Note: the PDK is modified. The flow below ran on ASAP7 with modified .lib files, in which the cells' delays, pin capacitances and power were randomly rescaled. The results are therefore not those of the original ASAP7. The other PDK files (.lef, .gds, wire RC) are unchanged.

`config.mk`:
```
export PLATFORM = asap7
export DESIGN_NAME = parking_system
export DESIGN_NICKNAME = d
export VERILOG_FILES = /design/src/rtl/parking_pkg.sv /design/src/rtl/parking_system.sv
export SDC_FILE = /design/constraint.sdc
export NUM_CORES = 1
export LEC_CHECK = 0
export BUFFER_PORTS_ARGS = -buffer_cell BUFx2_ASAP7_75t_R
export CELL_PAD_IN_SITES_DETAIL_PLACEMENT = 1
export CELL_PAD_IN_SITES_GLOBAL_PLACEMENT = 1
export CORE_ASPECT_RATIO = 1.1
export CORE_UTILIZATION = 39
export CORNER = TC
export CTS_CLUSTER_DIAMETER = 25
export CTS_CLUSTER_SIZE = 30
export DETAILED_ROUTE_END_ITERATION = 8
export PLACE_DENSITY = 0.85
export SETUP_SLACK_MARGIN = 5.0
export SYNTH_ARGS = -nofsm -noshare
export SYNTH_HDL_FRONTEND = slang
export SYNTH_SLANG_ARGS = --single-unit
export TC_NLDM_LIB_FILES = /design/modified/asap7sc7p5t_AO_RVT_TT_nldm_211120.lib /design/modified/asap7sc7p5t_INVBUF_RVT_TT_nldm_220122.lib /design/modified/asap7sc7p5t_OA_RVT_TT_nldm_211120.lib /design/modified/asap7sc7p5t_SIMPLE_RVT_TT_nldm_211120.lib /design/modified/asap7sc7p5t_SEQ_RVT_TT_nldm_220123.lib
```
`constraint.sdc`:
```
# times in ps, capacitances in fF
create_clock -name clk -period 235 [get_ports clk]
set_input_delay 47 -clock clk [delete_from_list [all_inputs] [get_ports clk]]
set_output_delay 47 -clock clk [all_outputs]
set_load 5 [all_outputs]
```
`src/rtl/parking_pkg.sv`:
```
// Shared types and constants for the car-park gate controller.
// Holds the state enum, the status codes and the default passwords.
package parking_pkg;

  // Status codes presented on `out`.
  localparam logic [2:0] ST_IDLE  = 3'b000;
  localparam logic [2:0] ST_WAIT  = 3'b001;
  localparam logic [2:0] ST_WRONG = 3'b010;
  localparam logic [2:0] ST_RIGHT = 3'b011;
  localparam logic [2:0] ST_STOP  = 3'b100;

  // Default password fields.
  localparam logic [1:0] PASS1_DEF = 2'b01;
  localparam logic [1:0] PASS2_DEF = 2'b10;

  typedef enum logic [2:0] {
    IDLE          = 3'b000,
    WAIT_PASSWORD = 3'b001,
    WRONG_PASS    = 3'b010,
    RIGHT_PASS    = 3'b011,
    STOP          = 3'b100
  } state_e;

endpackage

```
`src/rtl/parking_system.sv`:
```
// Car-park gate controller: Moore FSM with settling wait and password check.
// Ports: clk, reset_n (async, active-high), sensor_entrance, sensor_exit,
//        password_1/2 (2b each), out (3b status code of current state).
module parking_system
  import parking_pkg::*;
#(
  parameter int unsigned WAIT_CYCLES = 4,
  parameter logic [1:0]  PASS1       = PASS1_DEF,
  parameter logic [1:0]  PASS2       = PASS2_DEF
) (
  input  logic       clk,
  input  logic       reset_n,
  input  logic       sensor_entrance,
  input  logic       sensor_exit,
  input  logic [1:0] password_1,
  input  logic [1:0] password_2,
  output logic [2:0] out
);

  localparam logic [7:0] LAST = 8'(WAIT_CYCLES - 1);

  state_e     state_q;
  state_e     state_d;
  logic [7:0] cnt_q;
  logic [7:0] cnt_d;
  logic       pass_ok;

  assign pass_ok = (password_1 == PASS1) &&
                   (password_2 == PASS2);

  always_ff @(posedge clk or posedge reset_n) begin
    if (reset_n) begin
      state_q <= IDLE;
      cnt_q   <= '0;
    end else begin
      state_q <= state_d;
      cnt_q   <= cnt_d;
    end
  end

  // Counter only runs in WAIT_PASSWORD; every other path clears it.
  always_comb begin
    state_d = IDLE;
    cnt_d   = '0;
    case (state_q)
      IDLE: begin
        if (sensor_entrance) state_d = WAIT_PASSWORD;
        else                 state_d = IDLE;
      end
      WAIT_PASSWORD: begin
        if (cnt_q == LAST) begin
          state_d = pass_ok ? RIGHT_PASS : WRONG_PASS;
        end else begin
          state_d = WAIT_PASSWORD;
          cnt_d   = cnt_q + 8'd1;
        end
      end
      WRONG_PASS: begin
        state_d = pass_ok ? RIGHT_PASS : WRONG_PASS;
      end
      RIGHT_PASS: begin
        if (sensor_entrance && sensor_exit) state_d = STOP;
        else if (sensor_exit)               state_d = IDLE;
        else                                state_d = RIGHT_PASS;
      end
      STOP: begin
        state_d = pass_ok ? RIGHT_PASS : STOP;
      end
      default: state_d = IDLE;
    endcase
  end

  always_comb begin
    out = ST_IDLE;
    case (state_q)
      IDLE:          out = ST_IDLE;
      WAIT_PASSWORD: out = ST_WAIT;
      WRONG_PASS:    out = ST_WRONG;
      RIGHT_PASS:    out = ST_RIGHT;
      STOP:          out = ST_STOP;
      default:       out = ST_IDLE;
    endcase
  end

endmodule

```
`asap7_excerpts/config.mk`:
```
# From asap7/config.mk (excerpt)
# A value set with ?= is a default, which the design's own settings replace.
export DONT_USE_CELLS          = *x1p*_ASAP7* *xp*_ASAP7*
export DONT_USE_CELLS          += SDF* ICG*
export IO_PLACER_H             ?= M4
export IO_PLACER_V             ?= M5
export MIN_ROUTING_LAYER       ?= M2
export MIN_CLK_ROUTING_LAYER   ?= M4
export MAX_ROUTING_LAYER       ?= M7
```
`asap7_excerpts/tech.lef`:
```
# From asap7/lef/asap7_tech_1x_201209.lef (excerpt)
LAYER M2
  TYPE ROUTING ;
  DIRECTION HORIZONTAL ;
  WIDTH 0.018 ;
  PITCH 0.045 0.036 ;
END M2
LAYER M3
  TYPE ROUTING ;
  DIRECTION VERTICAL ;
  PITCH 0.036 ;
  WIDTH 0.018 ;
END M3
LAYER M4
  TYPE ROUTING ;
  DIRECTION HORIZONTAL ;
  PITCH 0.048 ;
  WIDTH 0.024 ;
END M4
LAYER M5
  TYPE ROUTING ;
  DIRECTION VERTICAL ;
  PITCH 0.048 ;
  WIDTH 0.024 ;
END M5
LAYER M6
  TYPE ROUTING ;
  DIRECTION HORIZONTAL ;
  PITCH 0.064 ;
  WIDTH 0.032 ;
END M6
LAYER M7
  TYPE ROUTING ;
  DIRECTION VERTICAL ;
  PITCH 0.064 ;
  WIDTH 0.032 ;
  TYPE ROUTING ;
  DIRECTION VERTICAL ;
END M7
# From asap7/lef/asap7sc7p5t_28_R_1x_220121a.lef (excerpt)
SITE asap7sc7p5t
  CLASS CORE ;
  SIZE 0.054 BY 0.270 ;
END asap7sc7p5t
```
`asap7_excerpts/setRC.tcl`:
```
# From asap7/setRC.tcl (excerpt)
# kohm/um and fF/um, for estimates until the routed wires are extracted.
set_layer_rc -layer M2 -resistance 4.62311E-02 -capacitance 1.84542E-01
set_layer_rc -layer M3 -resistance 3.63251E-02 -capacitance 1.53955E-01
set_layer_rc -layer M4 -resistance 2.03083E-02 -capacitance 1.89434E-01
set_layer_rc -layer M5 -resistance 1.93005E-02 -capacitance 1.71593E-01
set_layer_rc -layer M6 -resistance 1.18619E-02 -capacitance 1.76146E-01
set_layer_rc -layer M7 -resistance 1.25311E-02 -capacitance 1.47030E-01
set_wire_rc -signal -resistance 3.23151E-02 -capacitance 1.73323E-01
set_wire_rc -clock -resistance 5.13971E-02 -capacitance 1.44549E-01
```
`asap7_excerpts/modified/cells.lib`:
```
/* modified .lib: these are not the original PDK's values */
/* Excerpt of the modified library that the flow read. Cells: for some kinds of gate, the type with
   the most instances after synthesis (run 1). It also covers part of the worst setup path after
   synthesis (run 1). Delay tables are given for some arcs of that path, cut to the rows and columns
   near its slews and loads. Of an arc's conditions, only those that set its delay on the path are
   kept. The other tables are samples, cut to their first index points. All files have the units and
   conditions of the first. Other cells, attributes and tables are omitted. */
/* /design/modified/asap7sc7p5t_AO_RVT_TT_nldm_211120.lib (modified) */
library (asap7sc7p5t_AO_RVT_TT_nldm_211120) {
  delay_model : table_lookup;
  capacitive_load_unit (1,ff);
  leakage_power_unit : "1pW";
  time_unit : "1ps";
  voltage_unit : "1V";
  nom_voltage : 0.7;
  lu_table_template (delay_template_7x7_x1) {
    variable_1 : input_net_transition;
    variable_2 : total_output_net_capacitance;
  }
  cell (AO32x1_ASAP7_75t_R) {
    area : 0.11664;
    leakage_power () {
      value : 231.949;
    }
    pin (Y) {
      direction : output;
      function : "(A1 * A2 * A3) + (B1 * B2)";
      timing () {
        related_pin : "A1";
        timing_sense : positive_unate;
        timing_type : combinational;
        cell_rise (delay_template_7x7_x1) {
          index_1 ("5, 10, 20");
          index_2 ("0.72, 1.44, 2.88");
          values ( \
            "19.2198, 22.4075, 27.9925", \
            "20.343, 23.5773, 29.1603", \
            "23.0078, 26.2335, 31.8161" \
          );
        }
      }
    }
    pin (A1) {
      direction : input;
      capacitance : 0.396895;
      rise_capacitance : 0.393824;
      fall_capacitance : 0.396895;
    }
    pin (A2) {
      direction : input;
      capacitance : 0.329329;
      rise_capacitance : 0.329329;
      fall_capacitance : 0.326414;
    }
    pin (A3) {
      direction : input;
      capacitance : 0.367608;
      rise_capacitance : 0.367608;
      fall_capacitance : 0.36423;
    }
    pin (B1) {
      direction : input;
      capacitance : 0.35001;
      rise_capacitance : 0.35001;
      fall_capacitance : 0.349999;
    }
    pin (B2) {
      direction : input;
      capacitance : 0.316895;
      rise_capacitance : 0.316895;
      fall_capacitance : 0.312424;
    }
  }
}
/* /design/modified/asap7sc7p5t_INVBUF_RVT_TT_nldm_220122.lib (modified) */
library (asap7sc7p5t_INVBUF_RVT_TT_nldm_211120) {
  lu_table_template (delay_template_7x7_x1) {
    variable_1 : input_net_transition;
    variable_2 : total_output_net_capacitance;
  }
  cell (BUFx2_ASAP7_75t_R) {
    area : 0.0729;
    leakage_power () {
      value : 283.766;
    }
    pin (Y) {
      direction : output;
      function : "A";
      timing () {
        related_pin : "A";
        timing_sense : positive_unate;
        timing_type : combinational;
        cell_rise (delay_template_7x7_x1) {
          index_1 ("5, 10, 20");
          index_2 ("1.44, 2.88, 5.76");
          values ( \
            "15.768, 18.8551, 24.4182", \
            "17.4231, 20.4454, 26.1104", \
            "20.4311, 23.4738, 29.0123" \
          );
        }
      }
    }
    pin (A) {
      direction : input;
      capacitance : 0.539622;
      rise_capacitance : 0.539622;
      fall_capacitance : 0.539572;
    }
  }
  cell (INVx1_ASAP7_75t_R) {
    area : 0.04374;
    leakage_power () {
      value : 73.1571;
    }
    pin (Y) {
      direction : output;
      function : "!A";
      timing () {
        related_pin : "A";
        timing_sense : negative_unate;
        timing_type : combinational;
        cell_rise (delay_template_7x7_x1) {
          index_1 ("5, 10");
          index_2 ("0.72, 1.44");
          values ( \
            "4.90408, 6.98729", \
            "6.17655, 8.24729" \
          );
        }
      }
    }
    pin (A) {
      direction : input;
      capacitance : 0.52074;
      rise_capacitance : 0.52074;
      fall_capacitance : 0.520503;
    }
  }
}
/* /design/modified/asap7sc7p5t_OA_RVT_TT_nldm_211120.lib (modified) */
library (asap7sc7p5t_OA_RVT_TT_nldm_211120) {
  lu_table_template (delay_template_7x7_x1) {
    variable_1 : input_net_transition;
    variable_2 : total_output_net_capacitance;
  }
  cell (OAI21x1_ASAP7_75t_R) {
    area : 0.11664;
    leakage_power () {
      value : 207.326;
    }
    pin (Y) {
      direction : output;
      function : "(!A1 * !A2) + (!B)";
      timing () {
        related_pin : "A1";
        timing_sense : negative_unate;
        timing_type : combinational;
        cell_rise (delay_template_7x7_x1) {
          index_1 ("5, 10, 20");
          index_2 ("0.72, 1.44, 2.88");
          values ( \
            "9.40176, 11.9951, 17.1419", \
            "10.7822, 13.4016, 18.5808", \
            "13.6456, 16.4009, 21.5982" \
          );
        }
      }
    }
    pin (A1) {
      direction : input;
      capacitance : 0.856548;
      rise_capacitance : 0.856548;
      fall_capacitance : 0.844729;
    }
    pin (A2) {
      direction : input;
      capacitance : 0.733423;
      rise_capacitance : 0.733423;
      fall_capacitance : 0.733365;
    }
    pin (B) {
      direction : input;
      capacitance : 0.963031;
      rise_capacitance : 0.961384;
      fall_capacitance : 0.963031;
    }
  }
}
/* /design/modified/asap7sc7p5t_SIMPLE_RVT_TT_nldm_211120.lib (modified) */
library (asap7sc7p5t_SIMPLE_RVT_TT_nldm_211120) {
  lu_table_template (delay_template_7x7_x1) {
    variable_1 : input_net_transition;
    variable_2 : total_output_net_capacitance;
  }
  power_lut_template (power_template_7x7_x1) {
    variable_1 : input_transition_time;
    variable_2 : total_output_net_capacitance;
  }
  cell (AND2x4_ASAP7_75t_R) {
    area : 0.1458;
    pin (Y) {
      direction : output;
      function : "(A * B)";
      timing () {
        related_pin : "B";
        timing_sense : positive_unate;
        timing_type : combinational;
        cell_rise (delay_template_7x7_x1) {
          index_1 ("10, 20");
          index_2 ("2.88, 5.76");
          values ( \
            "14.9324, 17.5817", \
            "17.2991, 19.9417" \
          );
        }
      }
    }
    pin (A) {
      direction : input;
      capacitance : 1.14556;
      rise_capacitance : 1.14556;
      fall_capacitance : 1.12016;
    }
    pin (B) {
      direction : input;
      capacitance : 1.10479;
      rise_capacitance : 1.1037;
      fall_capacitance : 1.10479;
    }
  }
  cell (AND3x1_ASAP7_75t_R) {
    area : 0.08748;
    leakage_power () {
      value : 131.996;
    }
    pin (Y) {
      direction : output;
      function : "(A * B * C)";
      internal_power () {
        related_pin : "C";
        rise_power (power_template_7x7_x1) {
          index_1 ("5, 10");
          index_2 ("0.72, 1.44, 2.88");
          values ( \
            "0.0903808, 0.0943234, 0.0985609", \
            "0.0874087, 0.0911706, 0.0954335" \
          );
        }
      }
    }
    pin (A) {
      direction : input;
      capacitance : 0.660526;
      rise_capacitance : 0.659794;
      fall_capacitance : 0.660526;
    }
    pin (B) {
      direction : input;
      capacitance : 0.619377;
      rise_capacitance : 0.619377;
      fall_capacitance : 0.606033;
    }
    pin (C) {
      direction : input;
      capacitance : 0.618565;
      rise_capacitance : 0.618565;
      fall_capacitance : 0.60399;
    }
  }
  cell (NAND2x1_ASAP7_75t_R) {
    area : 0.08748;
    leakage_power () {
      value : 250.898;
    }
    pin (Y) {
      direction : output;
      function : "(!A) + (!B)";
      timing () {
        related_pin : "A";
        timing_sense : negative_unate;
        timing_type : combinational;
        cell_rise (delay_template_7x7_x1) {
          index_1 ("5, 10");
          index_2 ("0.72, 1.44, 2.88");
          values ( \
            "12.245, 15.7427, 22.5649", \
            "14.2691, 17.8817, 24.6811" \
          );
        }
      }
    }
    pin (A) {
      direction : input;
      capacitance : 0.821852;
      rise_capacitance : 0.821852;
      fall_capacitance : 0.791796;
    }
    pin (B) {
      direction : input;
      capacitance : 0.821975;
      rise_capacitance : 0.82074;
      fall_capacitance : 0.821975;
    }
  }
  cell (NOR2x1_ASAP7_75t_R) {
    area : 0.08748;
    leakage_power () {
      value : 110.785;
    }
    pin (Y) {
      direction : output;
      function : "(!A * !B)";
      timing () {
        related_pin : "A";
        timing_sense : negative_unate;
        timing_type : combinational;
        cell_rise (delay_template_7x7_x1) {
          index_1 ("5, 10");
          index_2 ("0.72, 1.44, 2.88");
          values ( \
            "8.35653, 10.8827, 15.8593", \
            "9.71036, 12.2565, 17.2589" \
          );
        }
      }
    }
    pin (A) {
      direction : input;
      capacitance : 0.851156;
      rise_capacitance : 0.819182;
      fall_capacitance : 0.851156;
    }
    pin (B) {
      direction : input;
      capacitance : 0.864603;
      rise_capacitance : 0.864603;
      fall_capacitance : 0.862503;
    }
  }
  cell (OR3x1_ASAP7_75t_R) {
    area : 0.08748;
    leakage_power () {
      value : 184.731;
    }
    pin (Y) {
      direction : output;
      function : "(A) + (B) + (C)";
    }
    pin (A) {
      direction : input;
      capacitance : 0.585594;
      rise_capacitance : 0.585594;
      fall_capacitance : 0.583518;
    }
    pin (B) {
      direction : input;
      capacitance : 0.547531;
      rise_capacitance : 0.536326;
      fall_capacitance : 0.547531;
    }
    pin (C) {
      direction : input;
      capacitance : 0.547815;
      rise_capacitance : 0.535563;
      fall_capacitance : 0.547815;
    }
  }
  cell (OR4x1_ASAP7_75t_R) {
    area : 0.10206;
    pin (Y) {
      direction : output;
      function : "(A) + (B) + (C) + (D)";
      timing () {
        related_pin : "A";
        timing_sense : positive_unate;
        timing_type : combinational;
        cell_fall (delay_template_7x7_x1) {
          index_1 ("40, 80");
          index_2 ("1.44, 2.88, 5.76, 11.52");
          values ( \
            "34.3859, 39.4162, 47.9283, 63.1214", \
            "41.1985, 46.5671, 55.3324, 70.6828" \
          );
        }
      }
      timing () {
        related_pin : "D";
        timing_sense : positive_unate;
        timing_type : combinational;
        cell_fall (delay_template_7x7_x1) {
          index_1 ("10, 20, 40");
          index_2 ("0.72, 1.44");
          values ( \
            "29.0171, 32.142", \
            "30.4527, 33.5936", \
            "33.0801, 36.2119" \
          );
        }
      }
    }
    pin (A) {
      direction : input;
      capacitance : 0.590213;
      rise_capacitance : 0.590213;
      fall_capacitance : 0.586573;
    }
    pin (B) {
      direction : input;
      capacitance : 0.546336;
      rise_capacitance : 0.535663;
      fall_capacitance : 0.546336;
    }
    pin (C) {
      direction : input;
      capacitance : 0.542299;
      rise_capacitance : 0.531659;
      fall_capacitance : 0.542299;
    }
    pin (D) {
      direction : input;
      capacitance : 0.56156;
      rise_capacitance : 0.549244;
      fall_capacitance : 0.56156;
    }
  }
  cell (TIEHIx1_ASAP7_75t_R) {
    area : 0.04374;
    leakage_power () {
      value : 1.14865;
    }
    pin (H) {
      direction : output;
      function : "1";
    }
  }
  cell (XOR2x2_ASAP7_75t_R) {
    area : 0.16038;
    leakage_power () {
      value : 315.869;
    }
    pin (Y) {
      direction : output;
      function : "(A * !B) + (!A * B)";
      timing () {
        related_pin : "B";
        timing_sense : negative_unate;
        timing_type : combinational;
        when : "A";
        cell_rise (delay_template_7x7_x1) {
          index_1 ("10, 20");
          index_2 ("1.44, 2.88, 5.76");
          values ( \
            "32.9039, 36.5429, 42.7732", \
            "36.2298, 39.8683, 46.1172" \
          );
        }
      }
      internal_power () {
        related_pin : "B";
        when : "!A";
        rise_power (power_template_7x7_x1) {
          index_1 ("5, 10, 20");
          index_2 ("1.44, 2.88");
          values ( \
            "0.219845, 0.226721", \
            "0.216734, 0.223989", \
            "0.213639, 0.2201" \
          );
        }
      }
    }
    pin (A) {
      direction : input;
      capacitance : 0.764295;
      rise_capacitance : 0.696492;
      fall_capacitance : 0.764295;
    }
    pin (B) {
      direction : input;
      capacitance : 0.806786;
      rise_capacitance : 0.806786;
      fall_capacitance : 0.8004;
    }
  }
}
/* /design/modified/asap7sc7p5t_SEQ_RVT_TT_nldm_220123.lib (modified) */
library (asap7sc7p5t_SEQ_RVT_TT_nldm_220123) {
  lu_table_template (delay_template_7x7) {
    variable_1 : input_net_transition;
    variable_2 : total_output_net_capacitance;
  }
  power_lut_template (passive_power_template_7x1) {
    variable_1 : input_transition_time;
  }
  cell (DFFASRHQNx1_ASAP7_75t_R) {
    area : 0.37908;
    leakage_power () {
      value : 412.634;
    }
    pin (QN) {
      direction : output;
      function : "IQN";
      timing () {
        related_pin : "CLK";
        timing_sense : non_unate;
        timing_type : rising_edge;
        cell_fall (delay_template_7x7) {
          index_1 ("5, 10");
          index_2 ("2.88, 5.76, 11.52");
          values ( \
            "86.0366, 103.226, 130.893", \
            "88.2501, 105.439, 133.112" \
          );
        }
      }
    }
    pin (CLK) {
      direction : input;
      capacitance : 0.527705;
      rise_capacitance : 0.527705;
      fall_capacitance : 0.525649;
      internal_power () {
        when : "(!D * !RESETN * !SETN * !QN)";
        rise_power (passive_power_template_7x1) {
          index_1 ("5, 10, 20");
          values ( \
            "0.280365, 0.277313, 0.272189" \
          );
        }
      }
    }
    pin (D) {
      direction : input;
      capacitance : 0.640314;
      rise_capacitance : 0.640314;
      fall_capacitance : 0.636981;
    }
    pin (RESETN) {
      direction : input;
      capacitance : 0.843361;
      rise_capacitance : 0.843361;
      fall_capacitance : 0.840549;
    }
    pin (SETN) {
      direction : input;
      capacitance : 1.23057;
      rise_capacitance : 1.22805;
      fall_capacitance : 1.23057;
    }
    ff (IQN,IQNN) {
      clear : "!SETN";
      clocked_on : "CLK";
      next_state : "!D";
      preset : "!RESETN";
    }
  }
}
```
# results with the modified .lib
# [Word-level counts from Yosys, hierarchy flattened]
# Index checks and enable logic that the tools add are counted.
[totals] elab_cells=23 output_inout_bits=3 reg_bits=11 inputBits=8
[op_classes] n_reduce_logical=3 n_eq_ne=7 n_addsub=1 muxes=10
[op_table] op="$mux W8" count=2
[op_table] op="$pmux W3 S5" count=1
[op_table] op="$pmux W3 S4" count=1
[op_table] op="$add A8 B1 Y8 const B" count=1
[op_table] op="$eq A8 B2 Y1 const B" count=1
[op_table] op="$eq A3 B2 Y1 const B" count=2
[op_table] op="$mux W3" count=2
[op_table] op="$mux W2" count=2
[op_table] op="$eq A3 B1 Y1 const B" count=1
[op_table] op="$eq A3 B3 Y1 const B" count=1
[op_table] op="$logic_not A3 Y1" count=1
[op_table] op="$eq A2 B1 Y1 const B" count=1
[op_table] op="$eq A2 B2 Y1 const B" count=1
[op_table] op="$logic_and A1 B1 Y1" count=2
[op_table] op="$mux W1" count=2

# [Depth between registers and ports, before layout]
# Gate-level depths: netlist (run 1).
[depth] ltp_word=5 depth_mapped=5 mapped_depth_nobuf=4

# [Least setup slack after synthesis (run 1)]
# OpenSTA, ideal clock, no wires.
[synth_path] path_kind="register to register" startpoint="register cnt_q[0]" endpoint="register cnt_q[7]" n_path_buf=0 required_ps=211.6 stages_incl_launch_ff=5 arrival_time_ps=216.3 setup_slack_ps=-4.7 period_less_slack_ps=239.7 setup_ps=23.4 cell_sequence="DFFASRHQNx1 -> OR4x1 -> OR4x1 -> XOR2x2 -> AND2x4"
[synth_via] elab_chain_cells=3 word_cells_on_any_way=4 cone_classes="add/sub: 1; eq/ne: 1; mux: 2"
[synth_lines] element="start: declaration" line_no="parking_system.sv:24" rtl="logic [7:0] cnt_q;"
[synth_lines] element="start signal: assignment" line_no="parking_system.sv:37" rtl="cnt_q <= cnt_d;"
[synth_lines] element="$add A8 B1 Y8 / $eq A8 B2 Y1 (equally long branches)" line_no="parking_system.sv:55, parking_system.sv:51"
[synth_lines] element="$mux W8 (*)" line_no="parking_system.sv:51" rtl="if (cnt_q == LAST) begin"
[synth_lines] element="$mux W8 (*)" line_no="parking_system.sv:45" rtl="case (state_q)"
[synth_lines] element="named net cnt_d[7]" line_no="parking_system.sv:25" rtl="logic [7:0] cnt_d;"
# Mark *: on every way through the listed nets, which the timed path passes. The rest lies on a longest branch.

# [Worst setup path after layout (run 1)]
[layout_path] startpoint="register state_q[2]" endpoint="output out[0]"
[layout_via] elab_chain_cells=2 word_cells_on_any_way=5 cone_classes="eq/ne: 4; mux: 1"
[layout_lines] element="start: declaration" line_no="parking_system.sv:22" rtl="state_e state_q;"
[layout_lines] element="start signal: assignment" line_no="parking_system.sv:36" rtl="state_q <= state_d;"
[layout_lines] element="$eq A3 B3 Y1 (tied with other cells)" line_no="parking_system.sv:75" rtl="case (state_q)"
[layout_lines] element="$pmux W3 S4 (*)" line_no="parking_system.sv:75"
[layout_lines] element="end: declaration" line_no="parking_system.sv:17" rtl="output logic [2:0] out"
# Mark *: on every way between the ends. The rest lies on a longest branch, timed or not.

# [Cells and area after synthesis (run 1), for the excerpt's cell types]
[synth_cell_usage] lib_cell="DFFASRHQNx1" count=11 total_area_um2=4.170
[synth_cell_usage] lib_cell="INVx1" count=8 total_area_um2=0.350
[synth_cell_usage] lib_cell="AND3x1" count=7 total_area_um2=0.612
[synth_cell_usage] lib_cell="XOR2x2" count=4 total_area_um2=0.642
[synth_cell_usage] lib_cell="OR3x1" count=4 total_area_um2=0.350
[synth_cell_usage] lib_cell="AO32x1" count=2 total_area_um2=0.233
[synth_cell_usage] lib_cell="OAI21x1" count=2 total_area_um2=0.233
[synth_cell_usage] lib_cell="OR4x1" count=2 total_area_um2=0.204
[synth_cell_usage] lib_cell="NAND2x1" count=2 total_area_um2=0.175
[synth_cell_usage] lib_cell="NOR2x1" count=2 total_area_um2=0.175
[synth_cell_usage] lib_cell="AND2x4" count=1 total_area_um2=0.146
[synth_cell_usage] lib_cell="BUFx2" count=1 total_area_um2=0.073
[synth_cell_usage] lib_cell="TIEHIx1" count=1 total_area_um2=0.044
[synth_cell_usage] lib_cell="other types (4)" count=12 total_area_um2=1.196
[synth_cell_usage] lib_cell="all cells" count=59 total_area_um2=8.602

# [Cell delays on the worst setup path before layout (run 1)]
# OpenSTA, ideal clock, no wires.
[synth_path_start] path_kind="register to register" launch_clock_arrival_ps=0.0
[synth_arcs] lib_cell="DFFASRHQNx1" pins="CLK->QN" edges="rise->fall" input_slew_ps=0.0 output_load_fF=4.16 arc_delay_ps=91.4 out_arrival_ps=91.4
[synth_arcs] lib_cell="OR4x1" pins="A->Y" edges="fall->fall" input_slew_ps=59.2 output_load_fF=3.25 arc_delay_ps=44.0 out_arrival_ps=135.4
[synth_arcs] lib_cell="OR4x1" pins="D->Y" edges="fall->fall" input_slew_ps=24.5 output_load_fF=1.40 arc_delay_ps=34.0 out_arrival_ps=169.4
[synth_arcs] lib_cell="XOR2x2" pins="B->Y" edges="fall->rise" input_slew_ps=15.1 output_load_fF=1.10 arc_delay_ps=33.7 out_arrival_ps=203.2
[synth_arcs] lib_cell="AND2x4" pins="B->Y" edges="rise->rise" input_slew_ps=11.1 output_load_fF=0.64 arc_delay_ps=13.1 out_arrival_ps=216.3
[synth_capture] arrival_time_ps=216.3 required_ps=211.6 setup_slack_ps=-4.7

# results with the modified .lib
==> impl_metrics.ini, run 1 <==
[routing]
via_count = 673
drt-wirelength-per-cell_um = 1.424
routed_wl_um = 178
drc = 0
ant_nets = 0
first_pass_iters = 2
via_per_inst = 5.384
drt_iter0_markers = 1

[clock_network]
clock-sinks = 11
root_buffer = BUFx2
cts_tree = done
clock_latency_ps = 38
path_clk_slew_ps = 21
clock_path_buffers = 2
cts_inserted_buffers = 3
h-tree-depth = 1
cts_hold_buf = 0

[sta]
hold_viol = 0
tightest_slew_ps = 71.43
slew_viol_final = 0
finalSetupViolCount = 0
fmax_ghz = 4.264
slew_headroom_pct = 77.68
rsz0062_at_grt = yes
layout_min_cycle_time_ps = 234.5
finClkSkew_ps = 2.701
finalCritPeriodShare_pct = 99.80

[worst_setup_path]
critPathLaunchType = flip-flop
worstReg2RegEnd = cnt_q[7]
worstPathArrival_ps = 188
endpoint_kind = output pin
cpPeakStageDelay_ps = 88
reg2reg_slack_ps = 12
critical_path_class = flip-flop to output pin
r2r_cells = 4
cp_max_fo = 3
crit_chain = BUFx3, AND2x2, BUFx6f
setup.worst_path.end = out[0]
cp-startpoint = state_q[2]
crit_cells = 3
rr_startpoint = cnt_q[3]
required_ps = 188
cp_top_family = flip-flops
cp_slowest_cell = DFFASRHQNx1
critPathBufInv = 2

[status]
status = complete, no violations

[floorplanning]
ios = 11
core_um2 = 20.32
die-area_um2 = 44.85
die_x_um = 6.477
start_util_pct = 42.32
rows = 17
die_y_um = 6.925

[global_route]
grt_pass1_wl_um = 291
overflow = 0
grtUsageTotal_pct = 5.255
grt_pass1_vias = 662
grt_start_max_net_pins = 12

[power_and_ir_drop]
switching_share_pct = 36.19
power_density_nw_per_um2 = 22600
internal_power_mw = 0.1734
total_power_mw = 0.2718
pwr-share-comb_pct = 59.7
power_frac_seq_pct = 25.6
clkPwrFrac_pct = 14.7
power_switching_mw = 0.09838
max-vdd-ir-drop_mv = 8.574
p_leak_nw = 15.91

[synthesis]
synthTopCellsByCount = DFFASRHQNx1 (11), INVx1 (8), AND3x1 (7)
synth.avg_cell_area_um2 = 0.1458
ys_warn_count = 1
synthArstFlopShare_pct = 100.0
ys.flop_type = DFFASRHQNx1
yosysMostFrequentCell = DFFASRHQNx1
synth_seq_cells = 11
syn-cell-area_um2 = 8.602
synth_top_area_share_pct = 48.47
yosysUniqueCellTypes = 17
seq_area_frac_synth_pct = 48.47
synth_top_area_cell = DFFASRHQNx1
synth_cells = 59
synthTopCellsByArea = DFFASRHQNx1 (48%), XOR2x2 (7.5%), AND3x1 (7.1%), AND2x2 (5.1%), AND4x1 (4.7%)

[finish]
utilization_pct = 59.18
diodes = 0
fillers = 150
drive_gt1_share_pct = 37.36
area_growth_pct = 39.83
nets = 100

[job]
cap_violations = 0

[placement]
dp_hpwl_um = 130.3
gp_congestion = 0.4734
io_buffers = 10

[hold_path]
hold_class = primary input to asynchronous set/reset pin
==> power by group through the flow <==
stage          clock [mW]  combinational (mW)  sequential, mW
4_1_cts            0.0398               0.162          0.0700
5_1_grt            0.0423               0.169          0.0709
2_1_floorplan           0              0.0928          0.0790
3_5_place_dp            0               0.130          0.0753
3_3_place_gp            0               0.128          0.0751
6_report           0.0399               0.162          0.0697
==> repair_timing <==
item                       4_1_cts  5_1_grt
setup buffers                    4        0
resized for setup               10        0
setup endpoints to repair        3        3
hold endpoints to repair         0        0
==> cells in the final DEF, fill, tap and decap left out <==
master / Yosys / layout
NAND2x1: 2 / 2
OR3x1: 4 / 4
AND3x2: 0 / 1
TIEHIx1: 1 / 11
AND2x2: 5 / 4
AND2x4: 1 / 2
BUFx2: 1 / 10
BUFx6f: 0 / 3
AO222x2: 1 / 1
AO21x1: 2 / 2
INVx1: 8 / 9
XOR2x2: 4 / 4
OR4x1: 2 / 2
BUFx3: 0 / 9
DFFASRHQNx1: 11 / 11
OAI21x1: 2 / 2
AND4x1: 4 / 4
NOR2x1: 2 / 2
AND3x1: 7 / 6
AO32x1: 2 / 2
==> routing by layer <==
| metal | up-vias | track usage [%] | part of all wire [%] | wire length (um) |
|---|---|---|---|---|
| M3 | 24 | 11.40 | 56 | 100 |
| M5 | 0 | 3.532 | 7.3 | 13 |
| M2 | 380 | 9.495 | 33 | 59 |
| M4 | 13 | 1.133 | 3.4 | 6 |
| M1 | 256 | - | - | - |
| M6 | 0 | 0 | 0 | 0 |
| M7 | - | 0 | 0 | 0 |
==> area by class of cell <==
| class | count | area, um2 | area share, % |
|---|---|---|---|
| Clock buffer | 3 | 0.2187 | 1.818 |
| Clock inverter | 1 | 0.04374 | 0.3636 |
| Multi-Input combinational cell | 38 | 4.039 | 33.58 |
| Inverter | 8 | 0.3499 | 2.909 |
| Tie cell | 11 | 0.4811 | 4.000 |
| Sequential cell | 11 | 4.170 | 34.67 |
| Tap cell | 34 | 0.9914 | 8.242 |
| Timing Repair Buffer | 19 | 1.735 | 14.42 |
==> how the worst min path moves through the flow <==
stage,endpoint,slack [ps],cells after the start
6_report,cnt_q[1],6,2
5_1_grt,state_q[2],7,2
4_1_cts,cnt_q[1],7,2
3_5_place_dp,state_q[2],54,2
3_3_place_gp,state_q[2],54,2
2_1_floorplan,cnt_q[0],36,1
==> per-stage QoR <==
stage          cell area [um2]  hold slack (ps)  TNS, ps  std cells  worst slack [ps]
2_1_floorplan            9.040            36.13  -0.9872         69           -0.9872
3_3_place_gp             11.12            54.13        0        117             21.81
3_5_place_dp             11.12            54.32        0        117             18.08
4_1_cts                  12.03            6.740        0        125             3.639
5_1_grt                  12.03            6.685   -7.635        125            -3.592
6_report                 12.03            6.128        0        125            0.4606
==> cells by family (layout without fill, tap and decap cells) <==
group	after synthesis	after routing	share of synthesized area, %
and+or+nand+nor	27	27	29.15
DFF	11	11	48.47
buffers and inverters	9	31	4.915
AOI/OAI and AO/OA	7	7	9.492
xor gates and xnor gates	4	4	7.458
other	1	11	0.5085
==> state kept, by name, indices dropped and copies added (netlist names) <==
signal,flops
state_q,3
cnt_q,8
Note: power is estimated with default switching activity, not from simulation.
==> run 2, diff against run 1 <==
Settings changed: CORE_UTILIZATION 39 to 43, PLACE_DENSITY 0.85 to 0.88.
Clock period 235 ps to 265 ps, I/O delays scaled along.
# results with the modified .lib
==> impl_metrics.ini, run 2 (synthesis results as in run 1) <==
[status]
status = complete, no violations

[worst_setup_path]
cp-startpoint = state_q[0]
worstPathArrival_ps = 201
reg2reg_slack_ps = 31
required_ps = 212
worstReg2RegEnd = cnt_q[7]
endpoint_kind = output pin
cpPeakStageDelay_ps = 102
critical_path_class = flip-flop to output pin
crit_chain = INVx1, AND2x2, BUFx2
cp_max_fo = 6
cp_top_family = flip-flops
r2r_cells = 4
critPathBufInv = 2
critPathLaunchType = flip-flop
cp_slowest_cell = DFFASRHQNx1
rr_startpoint = cnt_q[3]

[clock_network]
root_buffer = BUFx2
clock-sinks = 11
cts_resized = 0
h-tree-depth = 1
clock_latency_ps = 38
cts_hold_buf = 0
postCtsSetupBuffers = 2
clock_path_buffers = 2
cts_tree = done
cts_inserted_buffers = 3
path_clk_slew_ps = 21

[sta]
setup_tns_ps = 0
layout_min_cycle_time_ps = 254.2
slew_headroom_pct = 77.37
finalCritPeriodShare_pct = 95.92
hold_viol = 0
fmax_ghz = 3.934
tightest_slew_ps = 72.42
slew_viol_final = 0
finClkSkew_ps = 2.467
finalSetupViolCount = 0
rsz0062_at_grt = no

[finish]
largest-register = cnt_q
largest_register_ffs = 8
area_growth_pct = 32.38
final_common_cell = BUFx2
final_cell_area_um2 = 11.39
diodes = 0
layout_common_cells = BUFx2 (13), DFFASRHQNx1 (11), TIEHIx1 (11)
largestRegisters = cnt_q (8), state_q (3)
drive_gt1_share_pct = 33.33
nets = 96

[power_and_ir_drop]
max-vdd-ir-drop_mv = 6.453
total_power_mw = 0.2181
power_density_nw_per_um2 = 19160
p_leak_nw = 12.95

[floorplanning]
start_util_pct = 44.49
die-area_um2 = 41.91
core_um2 = 19.33
die_y_um = 6.690
die_x_um = 6.264
ios = 11
rows = 17

[global_route]
gr-usage-m4_pct = 1.405
use_m2_pct = 10.32
grtUsageTotal_pct = 5.561
grtUsagem3_pct = 12.57
grt_start_max_net_pins = 12
overflow = 0
grt_pass1_wl_um = 275
grt-busiest-layer = M3
grt_pass1_vias = 657

[placement]
io_buffers = 10
gp_congestion = 0.4968
placed_cell_area_um2 = 10.95
dp_hpwl_um = 131.7

[routing]
first_pass_iters = 3
via_count = 631
drt-wirelength-per-cell_um = 1.397
routed_wl_um = 169
wl_m4_um = 8
route.m3.wl_um = 95
via_per_inst = 5.215
ant_nets = 0
drt_iter0_markers = 1
drt-m2-wl_um = 56
drc = 0

[job]
cap_violations = 0

[hold_path]
hold_class = primary input to asynchronous set/reset pin
-- run 2: cell types whose count changed in the layout (fill, tap and decap cells not counted), sizes merged --
cell / before / now
BUF: 22 / 18
-- run 2: metrics by stage --
stage,hold WS [ps],utilization (%),worst slack [ps],std cells
2_1_floorplan,42.13,-,25.31,69
3_3_place_gp,59.70,56.64,39.46,115
3_5_place_dp,61.25,56.64,35.46,115
4_1_cts,13.99,58.90,12.06,121
5_1_grt,13.66,58.90,5.250,121
6_report,13.21,58.90,10.82,121
-- run 2: final cells by class --
type / instances / area (um2)
Clock buffer: 3 / 0.2187
Timing Repair Buffer: 15 / 1.166
Tie cell: 11 / 0.4811
Fill cell: 155 / 7.946
Sequential cell: 11 / 4.170
Tap cell: 34 / 0.9914
Multi-Input combinational cell: 38 / 3.966
Inverter: 8 / 0.3499
Clock inverter: 1 / 0.04374
-- run 2: worst max-delay path by stage --
stage                    end  slack (ps)  depth (start not counted)
finish                out[0]          11                          3
global route          out[1]           5                          3
CTS                   out[0]          12                          3
detailed placement  cnt_q[7]          35                          4
global placement    cnt_q[7]          39                          4
floorplan           cnt_q[7]          25                          4
-- run 2: routing by layer --
layer  share of wire (%)  vias to the layer above
M1                     -                      248
M2                    33                      347
M3                    56                       25
M4                   4.7                       11
M5                   5.3                        0
M6                     0                        0
M7                     0                        -
-- run 2: worst reg2reg max path, stage delays in order (launching register included) --
cell and delay [ps]:
DFFASRHQNx1 88, OR4x1 45, OR4x1 36, XOR2x2 35, AND2x4 13
-- run 2: power by group --
part,switching (mW),total (mW),internal (mW)
Clock,0.0177,0.0350,0.0172
Combinational,0.0541,0.117,0.0632
Sequential,0.0116,0.0658,0.0542
==> run 3, diff against run 2 <==
Settings changed: CORE_ASPECT_RATIO 1.1 to default.
# results with the modified .lib
==> impl_metrics.ini, run 3 (synthesis results as in run 1) <==
[status]
status = complete, no violations

[worst_setup_path]
cp_top_family = flip-flops
r2r_cells = 4
cp_max_fo = 5
critical_path_class = flip-flop to output pin
endpoint_kind = output pin
rr_startpoint = cnt_q[3]
required_ps = 212
crit_chain = INVx1, AND2x2, BUFx2
worstPathArrival_ps = 198
critPathLaunchType = flip-flop
reg2reg_slack_ps = 31
cpPeakStageDelay_ps = 98
cp_slowest_cell = DFFASRHQNx1
critPathBufInv = 2
worstReg2RegEnd = cnt_q[7]

[floorplanning]
ios = 11
die_y_um = 6.472
start_util_pct = 44.97
rows = 16
core_um2 = 19.13
die_x_um = 6.472
die-area_um2 = 41.89

[routing]
first_pass_iters = 2
drc = 0
drt_iter0_markers = 15
ant_nets = 0
drt-wirelength-per-cell_um = 1.392
via_count = 635
via_per_inst = 5.292
routed_wl_um = 167

[global_route]
grt_pass1_wl_um = 277
grt_start_max_net_pins = 12
grt_pass1_vias = 664
grtUsageTotal_pct = 5.418
overflow = 0

[finish]
largest_register_ffs = 8
largestRegisters = cnt_q (8), state_q (3)
final_cell_area_um2 = 11.42
nets = 97
diodes = 0
fillers = 153
largest-register = cnt_q
area_growth_pct = 32.71
seqCellArea_um2 = 4.170
drive_gt1_share_pct = 34.09
final_common_cell = BUFx2
layout_common_cells = BUFx2 (13), DFFASRHQNx1 (11), TIEHIx1 (11)
multi_input_area_um2 = 3.966

[sta]
rsz0062_at_grt = no
tightest_slew_ps = 74.34
fin_ws_ps = 14.35
finalCritPeriodShare_pct = 94.59
layout_min_cycle_time_ps = 250.7
slew_viol_final = 0
fmax_ghz = 3.990
finClkSkew_ps = 2.258
finalSetupViolCount = 0
setup_tns_ps = 0
hold_viol = 0
slew_headroom_pct = 76.77

[clock_network]
clock-sinks = 11
h-tree-depth = 1
root_buffer = BUFx2
clock_path_buffers = 2
cts_tree = done
cts_inserted_buffers = 3
clock_latency_ps = 37
path_clk_slew_ps = 20
cts_hold_buf = 0

[power_and_ir_drop]
p_leak_nw = 13.18
total_power_mw = 0.2207
max-vdd-ir-drop_mv = 7.490
power_density_nw_per_um2 = 19330

[job]
cap_violations = 0

[placement]
gp_congestion = 0.4770
dp_hpwl_um = 119.1
dp_worst_setup_slack_ps = 36.42
io_buffers = 10
placed_cell_area_um2 = 10.89

[hold_path]
hold_class = primary input to asynchronous set/reset pin
## run 3: cell count changes in the layout (fill, tap and decap cells not counted), sizes merged
cell  delta
BUF      +1
## run 3: how the worst max path moves through the flow
stage	slack [ps]	to	cells past startpoint	startpoint
floorplan	25	cnt_q[7]	4	cnt_q[0]
global placement	39	cnt_q[7]	4	cnt_q[3]
detailed placement	36	cnt_q[7]	4	cnt_q[3]
CTS	12	out[0]	3	state_q[0]
global route	8	out[1]	3	state_q[1]
finish	14	out[1]	3	state_q[1]
## run 3: per-stage QoR
step | hold WS [ps] | std cells | util, %
6_report | 14.15 | 120 | 59.68
5_1_grt | 14.46 | 120 | 59.68
4_1_cts | 13.98 | 119 | 59.22
3_5_place_dp | 60.10 | 113 | 56.94
3_3_place_gp | 59.94 | 113 | 56.94
2_1_floorplan | 42.13 | 69 | -
## run 3: final cells by class
type | count | share of cell area [%]
inverters | 8 | 3.065
multi-input cells | 38 | 34.74
well taps | 32 | 8.174
tie cells | 11 | 4.215
repair buffers | 16 | 10.98
clock buffers | 3 | 1.916
flip-flops and latches | 11 | 36.53
clock inverters | 1 | 0.3831
## run 3: per-layer routing
metal  part of all wire [%]  wire [um]  vias up  global-route usage, %
M1                        -          -      250                      -
M6                        0          0        0                      0
M5                      5.4          9        0                  3.279
M7                        0          0        -                      0
M4                      6.0         10       11                  2.000
M3                       51         86       28                  10.87
M2                       36         60      346                  10.56
## run 3: repair_timing
action / 4_1_cts / 5_1_grt
setup buffers: 2 / 1
cloned: 0 / 0
endpoints found under the setup margin: 1 / 1
gates resized for setup: 0 / 0
## run 3: report_power, final
group / switching, mW / internal, mW
Clock: 0.0171 / 0.0172
Sequential: 0.00959 / 0.0542
Combinational: 0.0557 / 0.0668
